**src/rtl/sram_stream_reader_if.sv**
```systemverilog
// rtl/sram_stream_reader_if.sv - control slave, SRAM port-2 and stream signals of the read-DMA
interface sram_stream_reader_if #(
  parameter int ADDR_W = 11,
  parameter int DATA_W = 32
);
  logic [1:0]        ctrl_address;
  logic              ctrl_chipselect;
  logic              ctrl_write;
  logic [31:0]       ctrl_writedata;
  logic              ctrl_read;
  logic [31:0]       ctrl_readdata;
  logic [ADDR_W-1:0] sram_address;
  logic              sram_chipselect;
  logic [DATA_W-1:0] sram_readdata;
  logic [DATA_W-1:0] st_data;
  logic              st_valid;
  logic              st_ready;
  logic              st_sop;
  logic              st_eop;
  logic              irq;

  // master: the reader itself, which masters the SRAM port and the stream
  modport master (
    input  ctrl_address, ctrl_chipselect, ctrl_write, ctrl_writedata, ctrl_read,
    output ctrl_readdata,
    output sram_address, sram_chipselect,
    input  sram_readdata,
    output st_data, st_valid, st_sop, st_eop,
    input  st_ready,
    output irq
  );

  modport slave (
    output ctrl_address, ctrl_chipselect, ctrl_write, ctrl_writedata, ctrl_read,
    input  ctrl_readdata,
    input  sram_address, sram_chipselect,
    output sram_readdata,
    input  st_data, st_valid, st_sop, st_eop,
    output st_ready,
    input  irq
  );
endinterface

```
**src/rtl/sram_stream_reader.sv**
```systemverilog
// rtl/sram_stream_reader.sv - SRAM port-2 read-DMA emitting a packetised ready/valid stream
module sram_stream_reader #(
  parameter int ADDR_W = 11,
  parameter int DATA_W = 32,
  parameter int LEN_W  = 12
) (
  input logic                  clk,
  input logic                  reset,
  sram_stream_reader_if.master bus
);
  localparam logic [LEN_W-1:0] MAX_LEN = LEN_W'(2 ** ADDR_W);

  typedef enum logic [1:0] {IDLE, RUN, FINISH} state_t;

  state_t            state;
  logic [ADDR_W-1:0] start_addr;
  logic [ADDR_W-1:0] issue_addr;
  logic [LEN_W-1:0]  length;
  logic [LEN_W-1:0]  issue_cnt;
  logic [LEN_W-1:0]  remain;
  logic              busy;
  logic              done;
  logic              irq_en;
  logic              first;
  logic              inflight;
  logic [DATA_W-1:0] fifo_mem [2];
  logic              wr_ptr;
  logic              rd_ptr;
  logic [1:0]        fifo_count;

  logic              reg_wr;
  logic              go;
  logic              clr_done;
  logic              set_done;
  logic              st_valid;
  logic              pop;
  logic              issue;
  logic [LEN_W-1:0]  wr_len;
  logic [LEN_W-1:0]  len_sat;
  logic [2:0]        occupancy;
  logic              unused_wdata;

  assign reg_wr       = bus.ctrl_chipselect & bus.ctrl_write;
  assign wr_len       = bus.ctrl_writedata[LEN_W-1:0];
  assign len_sat      = (wr_len > MAX_LEN) ? MAX_LEN : wr_len;
  assign go           = reg_wr && (bus.ctrl_address == 2'd2) && bus.ctrl_writedata[0] && (state == IDLE);
  assign clr_done     = reg_wr && (bus.ctrl_address == 2'd2) && bus.ctrl_writedata[2];
  assign unused_wdata = ^bus.ctrl_writedata[31:LEN_W];

  assign st_valid = (fifo_count != 2'd0);
  assign pop      = st_valid & bus.st_ready;

  // Words already owed to the FIFO after this cycle's pop; a new read must fit in the 2 slots.
  assign occupancy = {1'b0, fifo_count} + {2'b0, inflight} - {2'b0, pop};
  assign issue     = (state == RUN) && (issue_cnt != '0) && (occupancy < 3'd2);
  assign set_done  = (state == FINISH) || ((state == RUN) && pop && (remain == LEN_W'(1)));

  assign bus.sram_address    = issue_addr;
  assign bus.sram_chipselect = issue;
  assign bus.st_valid        = st_valid;
  assign bus.st_data         = fifo_mem[rd_ptr];
  assign bus.st_sop          = st_valid & first;
  assign bus.st_eop          = st_valid & (remain == LEN_W'(1));
  assign bus.irq             = done & irq_en;

  always_comb begin
    bus.ctrl_readdata = '0;
    if (bus.ctrl_chipselect && bus.ctrl_read) begin
      case (bus.ctrl_address)
        2'd0:    bus.ctrl_readdata = 32'(start_addr);
        2'd1:    bus.ctrl_readdata = 32'(length);
        2'd2:    bus.ctrl_readdata = {29'b0, irq_en, done, busy};
        default: bus.ctrl_readdata = 32'(remain);
      endcase
    end
  end

  always_ff @(posedge clk or posedge reset) begin
    if (reset) begin
      state       <= IDLE;
      start_addr  <= '0;
      issue_addr  <= '0;
      length      <= '0;
      issue_cnt   <= '0;
      remain      <= '0;
      busy        <= 1'b0;
      done        <= 1'b0;
      irq_en      <= 1'b0;
      first       <= 1'b0;
      inflight    <= 1'b0;
      fifo_mem[0] <= '0;
      fifo_mem[1] <= '0;
      wr_ptr      <= 1'b0;
      rd_ptr      <= 1'b0;
      fifo_count  <= 2'd0;
    end else begin
      if (reg_wr && (bus.ctrl_address == 2'd0) && !busy)
        start_addr <= bus.ctrl_writedata[ADDR_W-1:0];
      if (reg_wr && (bus.ctrl_address == 2'd1) && !busy)
        length <= len_sat;
      if (reg_wr && (bus.ctrl_address == 2'd2))
        irq_en <= bus.ctrl_writedata[1];

      if (set_done)
        done <= 1'b1;
      else if (clr_done)
        done <= 1'b0;

      // SRAM data for a read issued last cycle is valid now
      inflight <= issue;
      if (inflight) begin
        fifo_mem[wr_ptr] <= bus.sram_readdata;
        wr_ptr           <= ~wr_ptr;
      end
      if (pop)
        rd_ptr <= ~rd_ptr;
      fifo_count <= fifo_count + {1'b0, inflight} - {1'b0, pop};

      case (state)
        IDLE: begin
          if (go) begin
            if (length == '0) begin
              state <= FINISH;
            end else begin
              state      <= RUN;
              busy       <= 1'b1;
              issue_addr <= start_addr;
              issue_cnt  <= length;
              remain     <= length;
              first      <= 1'b1;
            end
          end
        end
        RUN: begin
          if (issue) begin
            issue_addr <= issue_addr + 1'b1;
            issue_cnt  <= issue_cnt - 1'b1;
          end
          if (pop) begin
            first  <= 1'b0;
            remain <= remain - 1'b1;
            if (remain == LEN_W'(1)) begin
              state <= IDLE;
              busy  <= 1'b0;
            end
          end
        end
        default: state <= IDLE;
      endcase
    end
  end
endmodule

```
**src/flat_wrapper.sv**
```systemverilog
// flat-port wrapper written by rule: the top's interface ports become plain ports
module sram_stream_reader_flat 
#(
  parameter int ADDR_W = 11,
  parameter int DATA_W = 32,
  parameter int LEN_W  = 12
)
  (clk, reset, bus_ctrl_address, bus_ctrl_chipselect, bus_ctrl_write, bus_ctrl_writedata, bus_ctrl_read, bus_ctrl_readdata, bus_sram_address, bus_sram_chipselect, bus_sram_readdata, bus_st_data, bus_st_valid, bus_st_sop, bus_st_eop, bus_st_ready, bus_irq);
  sram_stream_reader_if #(.ADDR_W(ADDR_W), .DATA_W(DATA_W)) bus_i ();
  input logic clk;
  input logic reset;
  input wire logic [$bits(bus_i.ctrl_address)-1:0] bus_ctrl_address;
  input wire logic [$bits(bus_i.ctrl_chipselect)-1:0] bus_ctrl_chipselect;
  input wire logic [$bits(bus_i.ctrl_write)-1:0] bus_ctrl_write;
  input wire logic [$bits(bus_i.ctrl_writedata)-1:0] bus_ctrl_writedata;
  input wire logic [$bits(bus_i.ctrl_read)-1:0] bus_ctrl_read;
  output wire logic [$bits(bus_i.ctrl_readdata)-1:0] bus_ctrl_readdata;
  output wire logic [$bits(bus_i.sram_address)-1:0] bus_sram_address;
  output wire logic [$bits(bus_i.sram_chipselect)-1:0] bus_sram_chipselect;
  input wire logic [$bits(bus_i.sram_readdata)-1:0] bus_sram_readdata;
  output wire logic [$bits(bus_i.st_data)-1:0] bus_st_data;
  output wire logic [$bits(bus_i.st_valid)-1:0] bus_st_valid;
  output wire logic [$bits(bus_i.st_sop)-1:0] bus_st_sop;
  output wire logic [$bits(bus_i.st_eop)-1:0] bus_st_eop;
  input wire logic [$bits(bus_i.st_ready)-1:0] bus_st_ready;
  output wire logic [$bits(bus_i.irq)-1:0] bus_irq;
  assign bus_i.ctrl_address = bus_ctrl_address;
  assign bus_i.ctrl_chipselect = bus_ctrl_chipselect;
  assign bus_i.ctrl_write = bus_ctrl_write;
  assign bus_i.ctrl_writedata = bus_ctrl_writedata;
  assign bus_i.ctrl_read = bus_ctrl_read;
  assign bus_ctrl_readdata = bus_i.ctrl_readdata;
  assign bus_sram_address = bus_i.sram_address;
  assign bus_sram_chipselect = bus_i.sram_chipselect;
  assign bus_i.sram_readdata = bus_sram_readdata;
  assign bus_st_data = bus_i.st_data;
  assign bus_st_valid = bus_i.st_valid;
  assign bus_st_sop = bus_i.st_sop;
  assign bus_st_eop = bus_i.st_eop;
  assign bus_i.st_ready = bus_st_ready;
  assign bus_irq = bus_i.irq;
  sram_stream_reader #(.ADDR_W(ADDR_W), .DATA_W(DATA_W), .LEN_W(LEN_W)) u_core (.clk(clk), .reset(reset), .bus(bus_i));
endmodule
```
**config.mk**
```make
export PLATFORM = ihp-sg13g2
export DESIGN_NAME = sram_stream_reader_flat
export DESIGN_NICKNAME = d
export VERILOG_FILES = /design/src/rtl/sram_stream_reader_if.sv /design/src/rtl/sram_stream_reader.sv /design/src/flat_wrapper.sv
export SDC_FILE = /design/constraint.sdc
export NUM_CORES = 1
export LEC_CHECK = 0
export CORE_MARGIN = 20
export CORE_UTILIZATION = 56
export DETAILED_ROUTE_END_ITERATION = 10
export DONT_BUFFER_PORTS = 1
export HOLD_SLACK_MARGIN = 0.08
export PLACE_DENSITY = 0.8
export SETUP_SLACK_MARGIN = 0.15
export SYNTH_ARGS = -nofsm -noshare
export SYNTH_HDL_FRONTEND = slang
export SYNTH_SLANG_ARGS = --single-unit
```
**constraint.sdc**
```tcl
create_clock -name clk -period 3.15 [get_ports clk]
set_input_delay 0.63 -clock clk [delete_from_list [all_inputs] [get_ports clk]]
set_output_delay 0.63 -clock clk [all_outputs]
set_load 0.05 [all_outputs]
```
# Word-level counts from Yosys, hierarchy flattened
# Index checks and enable logic that the tools add are counted.
# classes
n_eq_ne,10
n_lt_le_gt_ge,5
mux,33
n_reduce_logical,27
n_bitwise,9
addsub,7
# op_table
op,count
2-to-1 mux 32 bit,5
bitwise mux 64 bit,1
2-to-1 mux 12 bit,5
case mux 12 bit (2 select lines),2
case mux 12 bit (3 select lines),1
2-to-1 mux 11 bit,3
demux 32 bit (select 1 bit),1
"subtractor 12 x 1 -> 12 bit, second input constant",2
case mux 11 bit (2 select lines),1
logical AND 1 bit,14
"== test 12 x 1 -> 1 bit, second input constant",1
"> comparator 12 bit, second input constant",1
zero test 12 bit,1
nonzero test 12 bit,1
"adder 11 x 1 -> 11 bit, second input constant",1
2-to-1 mux 2 bit,4
AND reduction 4 bit,2
2-to-1 mux 1 bit,7
"inequality test 2 x 1 -> 1 bit, second input constant",3
nonzero test 2 bit,3
bitwise AND 1 bit,5
AND reduction 5 bit,1
"== test 2 x 1 -> 1 bit, second input constant",2
"== test 2 bit, second input constant",2
other kinds (16),22
# totals
register_bits,133
in_bits,72
wordCells,107
out_inout_bits,80

# Logic depth before layout (Yosys ltp)
# Gate-level depths: netlist of the first run.
# logic_depth
depth_word,7
ltp_mapped,9
depth_no_buf,5

# Worst setup path after synthesis of the first run
# Ideal clock, no wire load.
# synth_timing
path_type,input-to-output
start,in bus_ctrl_address[1]
end,out bus_ctrl_readdata[10]
path_buffers,2
path_slack_ns,0.993
required_ns,2.520
stages,6
arrival_time_ns,1.527
path_cell_list,buf_8 > inv_1 > buf_1 > nor2_1 > a22oi_1 > nor2_1
# synth_between
elab_chain_cells,3
word_cells_on_any_way,5
# synth_lines
item,line_no,text
from (decl),flat_wrapper.sv:12,input wire logic [$bits(bus_i.ctrl_address)-1:0] bus_ctrl_address;
"== test 2 bit, or another cell as far along",sram_stream_reader.sv:69,case (bus.ctrl_address)
case mux 12 bit (3 select lines) (*),sram_stream_reader.sv:69,
2-to-1 mux 32 bit (*),sram_stream_reader.sv:68,if (bus.ctrl_chipselect && bus.ctrl_read) begin
to (decl),flat_wrapper.sv:17,output wire logic [$bits(bus_i.ctrl_readdata)-1:0] bus_ctrl_readdata;
# Every way passes the cells marked *; elsewhere a longest branch is shown, timed or not.

# Worst setup path after layout of the first run
# layout_timing
start,reg u_core.remain[6]
end,out bus_st_eop
# layout_between
elab_chain_cells,2
# layout_lines
item,line_no,text
from (decl),sram_stream_reader.sv:20,logic [LEN_W-1:0] remain;
from (signal assigned),sram_stream_reader.sv:129,remain <= length;
from (signal assigned),sram_stream_reader.sv:141,remain <= remain - 1'b1;
== test 12 x 1 -> 1 bit,sram_stream_reader.sv:63,assign bus.st_eop = st_valid & (remain == LEN_W'(1));
bitwise AND 1 bit,sram_stream_reader.sv:63,
to (decl),flat_wrapper.sv:24,output wire logic [$bits(bus_i.st_eop)-1:0] bus_st_eop;
# No other way between the ends.

==> results of run 1 <==
-- stage by stage --
step / setup slack [ps] / hold WS (ps) / cells / power, mW / area, µm²
5_1_grt: 701.3 / 297.9 / 726 / 5.104 / 13950
3_3_place_gp: 930.6 / 281.8 / 672 / 2.869 / 12420
2_1_floorplan: 992.7 / 266.8 / 684 / 2.844 / 12660
4_1_cts: 835.4 / 289.4 / 726 / 4.994 / 13950
3_5_place_dp: 874.3 / 282.2 / 672 / 2.875 / 12420
6_report: 823.5 / 287.4 / 726 / 4.977 / 13950
-- final cells by class --
cell class / instances / share of cell area, %
flip-flops and latches: 133 / 46.70
multi-input cells: 435 / 37.26
clock buffers: 49 / 10.78
repair buffers: 56 / 2.913
inverters: 28 / 1.105
tie cells: 20 / 1.040
clock inverters: 5 / 0.1951
-- synthesized netlist by cell type, drive strengths merged, types with 5 or more instances --
master | number | share of area, %
nand3 | 18 | 1.3
dfrbpq | 133 | 52
and2 | 11 | 0.81
or4 | 6 | 0.71
or2 | 5 | 0.36
nand2b | 17 | 1.3
nor2 | 45 | 2.6
mux2 | 108 | 16
nand2 | 41 | 2.4
buf | 68 | 5.1
a221oi | 11 | 1.3
nand4 | 8 | 0.70
and4 | 6 | 0.70
inv | 28 | 1.2
a21oi | 21 | 1.6
o21ai | 50 | 3.6
nor4 | 15 | 1.6
nor3 | 14 | 1.0
a22oi | 30 | 2.6
nor2b | 11 | 0.83
-- layer usage --
metal,track usage (%),wire (µm),vias up
Metal4,0.5205,1530,4
Metal3,14.65,11340,228
Metal5,0,50,-
Metal1,-,-,2566
Metal2,23.91,12560,2493
-- registers in the layout, summed over array words and instances, names as in the netlist, 2 cells and up --
signal and cells:
u_core.remain 12, u_core.bus.sram_address 11, u_core.state 2, u_core.start_addr 11
u_core.fifo_mem 64, u_core.fifo_count 2, u_core.length 12, u_core.issue_cnt 12
-- kinds of logic after synthesis --
family	synth area share (%)
simple gates	15.02
buf+inv	6.350
mux	16.57
other cells	0.05799
flops	52.06
compound gates	9.473
xor+xnor	0.4639
-- how the worst max path moves through the flow --
| stage | startpoint | to | slack (ps) | cells after the start |
|---|---|---|---|---|
| 4_1_cts | u_core.remain[6] | bus_st_eop | 840 | 4 |
| 2_1_floorplan | bus_ctrl_address[1] | bus_ctrl_readdata[10] | 990 | 6 |
| 6_report | u_core.remain[6] | bus_st_eop | 820 | 4 |
| 3_5_place_dp | bus_ctrl_write | u_core.issue_cnt[8] | 870 | 7 |
| 3_3_place_gp | bus_st_ready | u_core.bus.sram_address[3] | 930 | 7 |
| 5_1_grt | u_core.remain[2] | bus_st_eop | 700 | 4 |
-- report_power, final --
| part | internal (mW) | total [mW] | switching [mW] |
|---|---|---|---|
| logic | 0.167 | 0.546 | 0.378 |
| clock network | 1.51 | 2.12 | 0.613 |
| registers | 2.29 | 2.31 | 0.0179 |
| total | 3.97 | 4.98 | 1.01 |
==> metrics.md, run 1 <==
| Metric | Value |
|---|---|
| R2r setup slk | 1270 ps |
| Initial antenna violation count | 0 |
| Worst-Skew Late Latency | 380 ps |
| Hold buffers post-CTS | 0 |
| Unrepaired setup endpoints after global routing | no |
| Post-DP HPWL | 19530 µm |
| DRT Pass-1 Iters | 5 |
| RePlAce Congestion | 0.5618 |
| Synth Register Bits | 133 |
| Most frequent cells in the layout | 133 x dfrbpq_1, 108 x mux2_1, 56 x buf_1 |
| Max-fanout violation count | 1 |
| Layout Nets | 795 |
| Register area share after synthesis | 52.06% |
| Pin count of the biggest net entering global routing | 20 |
| Most used cell, CP | nor2b_1 |
| Crit-path max cell delay | 410 ps |
| Layout Area Growth over Synthesis | 11.47% |
| Core Region | 0.02144 mm² |
| Avg Cell Area, Syn | 18.82 µm² |
| Max-cap violations | 0 |
| Critical Path Sink Type | output port |
| Total die area | 0.03591 mm² |
| # Taps | 0 |
| Relative slew slack | 73.94% |
| Arrival @ worst endpoint | 1700 ps |
| Leak | 576.6 nW |
| Tcrit/Tclk final | 73.86% |
| First-pass GRT wire length | 38970 µm |
| Chip width | 189.5 µm |
| Synthesized instance count | 665 |
| Share of layout cells above drive strength 1 | 8.264% |
| Area of the multi-input gates | 0.005198 mm² |
| CP startpoint kind | register |
| Final core utilization | 65.06% |
| CP delay by family, top | simple AND/OR/NAND/NOR gates |
| Reg2reg start | u_core.issue_cnt[3] |
| Clock Skew | 19.10 ps |
| Starting Density | 58.37% |
| Slowest CP cell | nor2b_1 |
| Vias in the first global route | 5359 |
| Outcome | finished with violations |
| Power Density | 356.8 mW/mm² |
| Die H | 189.5 µm |
| FP Rows | 38 |
| Yosys warns | 1 |
| Distinct cells, synth | 38 |
| Total track usage | 9.493% |
| Clock root cell | buf_8 |
| # IOs | 152 |
| Setup tns final | 0 ps |
| Violated checks | max-fanout violations |
| Hold depth | 1 |
| Peak fanout along the critical path | 6 |
| Diode count | 0 |
| Peak Freq | 429.8 MHz |
| Synthesized area | 0.01252 mm² |
| Number of fill cells in the layout | 968 |
| Register area | 0.006516 mm² |
| Most common cell after layout, fill and taps aside | dfrbpq_1 |
| Setup bufs post-CTS | 0 |
| Critical path type | reg -> out |
| Hold path endpoint | u_core.wr_ptr |
| CTS buffer count | 49 |
| Vias/cell | 7.288 |
| Final slew viol count | 0 |
| DR WL/cell | 35.09 µm |
| Reg clk slew, reported paths | 30 ps |
| ANT nets after route | 0 |
| Global route overflow | 0 |
| R2R depth | 7 |
| Tightest Pin Transition | 653.5 ps |
| Final hold vios | 0 |
| Worst hold start | u_core.wr_ptr |
| # setup viols final | 0 |
| Cell Chain, Critical Path | nor4_1 -> nor2b_1 -> nand2_1 -> nor2b_1 |
| Final Critical Period | 2326 ps |
| Routed vias | 5291 |
| Post-CTS sizing | 0 |
| I/O Buffers | 0 |
| Reg2reg end | u_core.bus.sram_address[3] |
| CTS tree | done |
| Worst hold path type | reg -> reg |
| Peak VDD IR | 5.256 mV |
| Max H-tree Level | 5 |
| Clk sinks | 133 |
| Total Routed Length | 25480 µm |
| Worst Path Required | 2520 ps |
| Crit path buffers/inverters | 0 |
| Maximum root-to-sink buffer count | 3 |
| DRC | 0 |
| Top FF cell, synth | dfrbpq_1 |
| Initial DRC Count | 455 |
Power figures use the tool's default switching activity.
==> run 2, diff against run 1 <==
--- a/config.mk
+++ b/config.mk
@@ -6,11 +6,11 @@
 export NUM_CORES = 1
 export LEC_CHECK = 0
 export CORE_MARGIN = 20
-export CORE_UTILIZATION = 56
+export CORE_UTILIZATION = 62
 export DETAILED_ROUTE_END_ITERATION = 10
 export DONT_BUFFER_PORTS = 1
 export HOLD_SLACK_MARGIN = 0.08
-export PLACE_DENSITY = 0.8
+export PLACE_DENSITY = 0.83
 export SETUP_SLACK_MARGIN = 0.15
 export SYNTH_ARGS = -nofsm -noshare
 export SYNTH_HDL_FRONTEND = slang
==> constraint.sdc (replaced) <==
create_clock -name clk -period 2.36 [get_ports clk]
set_input_delay 0.472 -clock clk [delete_from_list [all_inputs] [get_ports clk]]
set_output_delay 0.472 -clock clk [all_outputs]
set_load 0.05 [all_outputs]
==> metrics.md, run 2 (synthesis results as in run 1) <==
| Metric | Value |
|---|---|
| Outcome | finished with violations |
| Violated checks | max-fanout violations |
| Largest register FFs | 64 (unchanged) |
| FP Rows | 36 (-5.3%) |
| Routed vias | 5558 (+5.0%) |
| Peak VDD IR | 8.501 mV (+62%) |
| Initial DRC Count | 486 (+6.8%) |
| Initial antenna violation count | 0 (unchanged) |
| Layout Nets | 807 (+1.5%) |
| Clock Skew | 8.090 ps (-11.01 ps) |
| Die H | 182.1 µm (-3.9%) |
| Max H-tree Level | 5 (unchanged) |
| # IOs | 152 (unchanged) |
| Total track usage | 10.93% (+1.4 points) |
| Final worst slack | 333.9 ps (-489.6 ps) |
| DRT Pass-1 Iters | 4 (-1) |
| Worst hold path type | in -> reg |
| Peak fanout along the critical path | 6 (unchanged) |
| Clk sinks | 133 (unchanged) |
| Hold path endpoint | u_core.start_addr[7] |
| CP delay by family, top | simple AND/OR/NAND/NOR gates |
| Worst-Skew Late Latency | 370 ps (about the same) |
| Final hold vios | 0 (unchanged) |
| DRC | 0 (unchanged) |
| Critical Path Sink Type | output port |
| Global route overflow | 0 (unchanged) |
| Reg clk slew, reported paths | 30 ps (about the same) |
| Maximum root-to-sink buffer count | 3 (unchanged) |
| # Taps | 0 (unchanged) |
| CTS tree | done |
| Placed insts | 684 (+1.8%) |
| CTS buffer count | 49 (unchanged) |
| Area of the multi-input gates | 0.005202 mm² (about the same) |
| Hold depth | 2 (+1) |
| Metal2 Wirelength | 13990 µm (+11%) |
| Number of fill cells in the layout | 730 (-25%) |
| CP startpoint kind | register |
| Design Power | 6.702 mW (+35%) |
| Core Region | 0.01927 mm² (-10%) |
| Reg2reg end | u_core.bus.sram_address[0] |
| RePlAce Congestion | 0.5519 (-1.8%) |
| Power Density | 476.9 mW/mm² (+34%) |
| Arrival @ worst endpoint | 1550 ps (-150 ps) |
| Vias in the first global route | 5422 (+1.2%) |
| Final Critical Period | 2026 ps |
| WL Metal4 | 1427 µm (-6.7%) |
| Peak Freq | 493.6 MHz |
| I/O Buffers | 0 (unchanged) |
| Register area | 0.006516 mm² (unchanged) |
| Reg with most FFs | u_core.fifo_mem |
| Crit path buffers/inverters | 0 (unchanged) |
| Worst hold start | bus_ctrl_writedata[7] |
| Max-fanout violation count | 1 (unchanged) |
| Diode count | 0 (unchanged) |
| Post-DP HPWL | 19500 µm (-0.15%) |
| Max-cap violations | 0 (unchanged) |
| Leak | 446.0 nW (-23%) |
| Unrepaired setup endpoints after global routing | no |
| Chip width | 182.1 µm (-3.9%) |
| Setup bufs post-CTS | 0 (unchanged) |
| Worst Path Required | 1890 ps (-630 ps) |
| Final Non-Filler Cells | 738 (+1.7%) |
| Starting Density | 64.95% (+6.6 points) |
| Worst Hold Margin | 217.7 ps (-69.72 ps) |
| Clock root cell | buf_8 |
| Cell Chain, Critical Path | nor4_1 -> nor2b_1 -> nand2_1 -> nor2b_2 |
| Tightest Pin Transition | 557.4 ps (-96.10 ps) |
| R2R depth | 6 (-1) |
| Reg2reg start | u_core.length[11] |
| Total Routed Length | 27330 µm (+7.3%) |
| R2r setup slk | 690 ps (-580 ps) |
| Relative slew slack | 77.77% (+3.8 points) |
| Pre-CTS setup slack | 537.3 ps (-337.0 ps) |
| Critical path type | reg -> out |
| Final slew viol count | 0 (unchanged) |
| Most common cell after layout, fill and taps aside | dfrbpq_1 |
| Layout Area Growth over Synthesis | 12.29% |
| Vias/cell | 7.531 (+3.3%) |
| Crit-path max cell delay | 260 ps (-150 ps) |
| # setup viols final | 0 (unchanged) |
| Pin count of the biggest net entering global routing | 20 (unchanged) |
| ANT nets after route | 0 (unchanged) |
| DR WL/cell | 37.04 µm (+5.5%) |
| Share of layout cells above drive strength 1 | 8.808% (+0.54 points) |
| First-pass GRT wire length | 41460 µm (+6.4%) |
| Most frequent cells in the layout | 133 x dfrbpq_1, 108 x mux2_1, 64 x buf_1 |
| Metal3 WL | 11840 µm (+4.4%) |
| Slowest CP cell | nor4_1 |
| Setup tns final | 0 ps (unchanged) |
| Total die area | 0.03315 mm² (-7.7%) |
| Tcrit/Tclk final | 85.85% |
==> run 2: cell types whose count changed in the layout (fill, tap and decap cells not counted), sizes merged <==
cell / before / now
buf: 105 / 117
==> run 2: how the worst max path moves through the flow <==
stage          slack, ps                start  cells past startpoint                    endpoint
2_1_floorplan        520                reset                      1  u_core.bus.sram_address[0]
3_3_place_gp         590         bus_st_ready                      4         bus_sram_chipselect
3_5_place_dp         540         bus_st_ready                      4         bus_sram_chipselect
4_1_cts              180     u_core.remain[6]                      4                  bus_st_eop
5_1_grt              240  u_core.issue_cnt[3]                      4         bus_sram_chipselect
6_report             330     u_core.remain[6]                      4                  bus_st_eop
==> run 2: through the flow <==
step | utilization (%) | area [µm²]
global route | 72.94 | 14050
CTS | 72.92 | 14050
global placement | 64.97 | 12520
floorplan | - | 12660
finish | 72.94 | 14050
detailed placement | 64.97 | 12520
==> run 2: metal layers <==
layer   up-vias  part of all wire [%]  track usage [%]
Metal1     2587                     -                -
Metal2     2707                    51            28.87
Metal3      255                    43            16.24
Metal4        9                   5.2           0.1078
Metal5        -                  0.25                0
==> run 2: what timing repair did <==
action / 4_1_cts / 5_1_grt
endpoints found under the setup margin: 0 / 1
hold buffers: 0 / 0
resized for setup: 0 / 1
==> run 2: layout make-up <==
class	count	share of cell area, %
Tie cell	20	1.033
Clock inverter	5	0.1936
Clock buffer	49	10.70
Inverter	28	1.097
Multi-Input combinational cell	435	37.01
Timing Repair Buffer	68	3.602
Sequential cell	133	46.36
==> run 2: where the power goes <==
part           total [mW]  internal (mW)  switching (mW)
combinational       0.750          0.232           0.518
clock                2.86           2.01           0.850
sequential           3.09           3.06          0.0293
total                6.70           5.30            1.40
==> run 3, diff against run 2 <==
==> constraint.sdc (replaced) <==
create_clock -name clk -period 2.32 [get_ports clk]
set_input_delay 0.464 -clock clk [delete_from_list [all_inputs] [get_ports clk]]
set_output_delay 0.464 -clock clk [all_outputs]
set_load 0.05 [all_outputs]
==> metrics.md, run 3 (synthesis results as in run 1) <==
| Metric | Value |
|---|---|
| CP startpoint kind | register |
| # setup viols final | 0 (unchanged) |
| Vias in the first global route | 5368 (-1.0%) |
| Crit-path max cell delay | 280 ps (+20 ps) |
| Initial antenna violation count | 0 (unchanged) |
| Pin count of the biggest net entering global routing | 20 (unchanged) |
| DRT Pass-1 Iters | 5 (+1) |
| # Taps | 0 (unchanged) |
| Setup tns final | 0 ps (unchanged) |
| Outcome | finished with violations |
| Vias/cell | 7.396 (-1.8%) |
| Metal2 Wirelength | 13330 µm (-4.8%) |
| Critical Path Sink Type | output port |
| Largest register FFs | 64 (unchanged) |
| Post-CTS sizing | 0 (unchanged) |
| Total track usage | 10.63% (-0.30 points) |
| Metal3 WL | 11380 µm (-3.9%) |
| Power Density | 483.1 mW/mm² (+1.3%) |
| Global route overflow | 0 (unchanged) |
| Total Routed Length | 26510 µm (-3.0%) |
| Cell Chain, Critical Path | nor4_1 -> nor2b_1 -> nand2_1 -> nor2b_2 |
| Final Non-Filler Cells | 739 (+0.14%) |
| # IOs | 152 (unchanged) |
| WL Metal4 | 1742 µm (+22%) |
| Most common cell after layout, fill and taps aside | dfrbpq_1 |
| Worst hold path type | in -> reg |
| Critical path type | reg -> out |
| Violated checks | max-fanout violations |
| Final hold vios | 0 (unchanged) |
| Unrepaired setup endpoints after global routing | no |
| Max-cap violations | 0 (unchanged) |
| Total die area | 0.03315 mm² (unchanged) |
| Routed vias | 5466 (-1.7%) |
| Tightest Pin Transition | 489.3 ps (-68.12 ps) |
| Starting Density | 64.95% (unchanged) |
| Final Critical Period | 2002 ps |
| Placed insts | 685 (+0.15%) |
| Layout Area Growth over Synthesis | 12.41% |
| FP Rows | 36 (unchanged) |
| R2r setup slk | 680 ps (about the same) |
| Initial DRC Count | 417 (-14%) |
| Relative slew slack | 80.48% (+2.7 points) |
| Clk sinks | 133 (unchanged) |
| Share of layout cells above drive strength 1 | 8.660% (-0.15 points) |
| Post-DP HPWL | 19360 µm (-0.70%) |
| Clock root cell | buf_8 |
| Reg clk slew, reported paths | 20 ps (about the same) |
| CTS buffer count | 49 (unchanged) |
| ANT nets after route | 0 (unchanged) |
| RePlAce Congestion | 0.5507 (-0.22%) |
| Max Used Layer | Metal5 |
| Reg with most FFs | u_core.fifo_mem |
| I/O Buffers | 0 (unchanged) |
| Maximum root-to-sink buffer count | 3 (unchanged) |
| Peak VDD IR | 9.555 mV (+12%) |
| Most frequent cells in the layout | 133 x dfrbpq_1, 108 x mux2_1, 66 x buf_1 |
| Max-fanout violation count | 1 (unchanged) |
| First-pass GRT wire length | 40150 µm (-3.1%) |
| Worst Path Required | 1860 ps (-30 ps) |
| DRC | 0 (unchanged) |
| Hold buffers post-CTS | 0 (unchanged) |
| Setup bufs post-CTS | 0 (unchanged) |
| CTS tree | done |
| Final slew viol count | 0 (unchanged) |
| Core Region | 0.01927 mm² (unchanged) |
| Max H-tree Level | 5 (unchanged) |
| Worst-Skew Late Latency | 370 ps (about the same) |
| DR WL/cell | 35.88 µm (-3.1%) |
| Tcrit/Tclk final | 86.29% |
| Diode count | 0 (unchanged) |
| Chip width | 182.1 µm (unchanged) |
| Slowest CP cell | nor4_1 |
| Peak fanout along the critical path | 6 (unchanged) |
| Leak | 439.7 nW (-1.4%) |
| Layout Nets | 808 (+0.12%) |
| Clock Skew | 9.913 ps (+1.823 ps) |
| Peak Freq | 499.5 MHz |
| Die H | 182.1 µm (unchanged) |
| Arrival @ worst endpoint | 1540 ps (about the same) |
==> run 3: final timing paths <==
path / from / end / cells after the start
max reg2reg: u_core.state[1] / u_core.remain[8] / 7
min: bus_ctrl_writedata[7] / u_core.start_addr[7] / 2
max in group asynchronous: reset / u_core.fifo_mem[23] / 4
max: u_core.remain[6] / bus_st_eop / 4
min reg2reg: u_core.wr_ptr / u_core.wr_ptr / 1
min in group asynchronous: reset / u_core.length[5] / 2
==> run 3: report_power, final <==
group | switching [mW] | internal, mW | total [mW]
Clock | 0.851 | 2.05 | 2.90
Combinational | 0.512 | 0.231 | 0.743
Sequential | 0.0428 | 3.11 | 3.16
==> run 3: worst max-delay path, delay by kind of cell (launching register included) <==
| kind | cells | cell delay, ps |
|---|---|---|
| and+or+nand+nor | 4 | 970 |
| DFF | 1 | 220 |
==> run 3: per-layer routing <==
layer   global-route usage (%)  up-vias
Metal1                       -     2584
Metal2                   27.25     2593
Metal3                   15.85      283
Metal4                  0.8622        6
Metal5                       0        -
==> run 3: final cells by class <==
| cell class | count | area (µm²) |
|---|---|---|
| clock buffers | 49 | 1504 |
| multi-input cells | 435 | 5202 |
| inverters | 28 | 154.2 |
| fillers | 759 | 5200 |
| tie cells | 20 | 145.2 |
| repair buffers | 69 | 520.7 |
| flip-flops and latches | 133 | 6516 |
| clock inverters | 5 | 27.22 |
==> run 3: stage by stage <==
step / util [%] / worst slack [ps] / hold WS, ps / cell area [µm²] / power (mW)
final: 73.01 / 318.0 / 206.7 / 14070 / 6.796
after floorplan: - / 485.7 / 266.8 / 12660 / 3.862
after CTS: 72.99 / 194.9 / 191.7 / 14070 / 6.804
after global routing: 73.01 / 208.6 / 187.1 / 14070 / 6.960
after global placement: 65.05 / 582.7 / 280.7 / 12530 / 3.894
after detailed placement: 65.05 / 570.8 / 283.4 / 12530 / 3.906
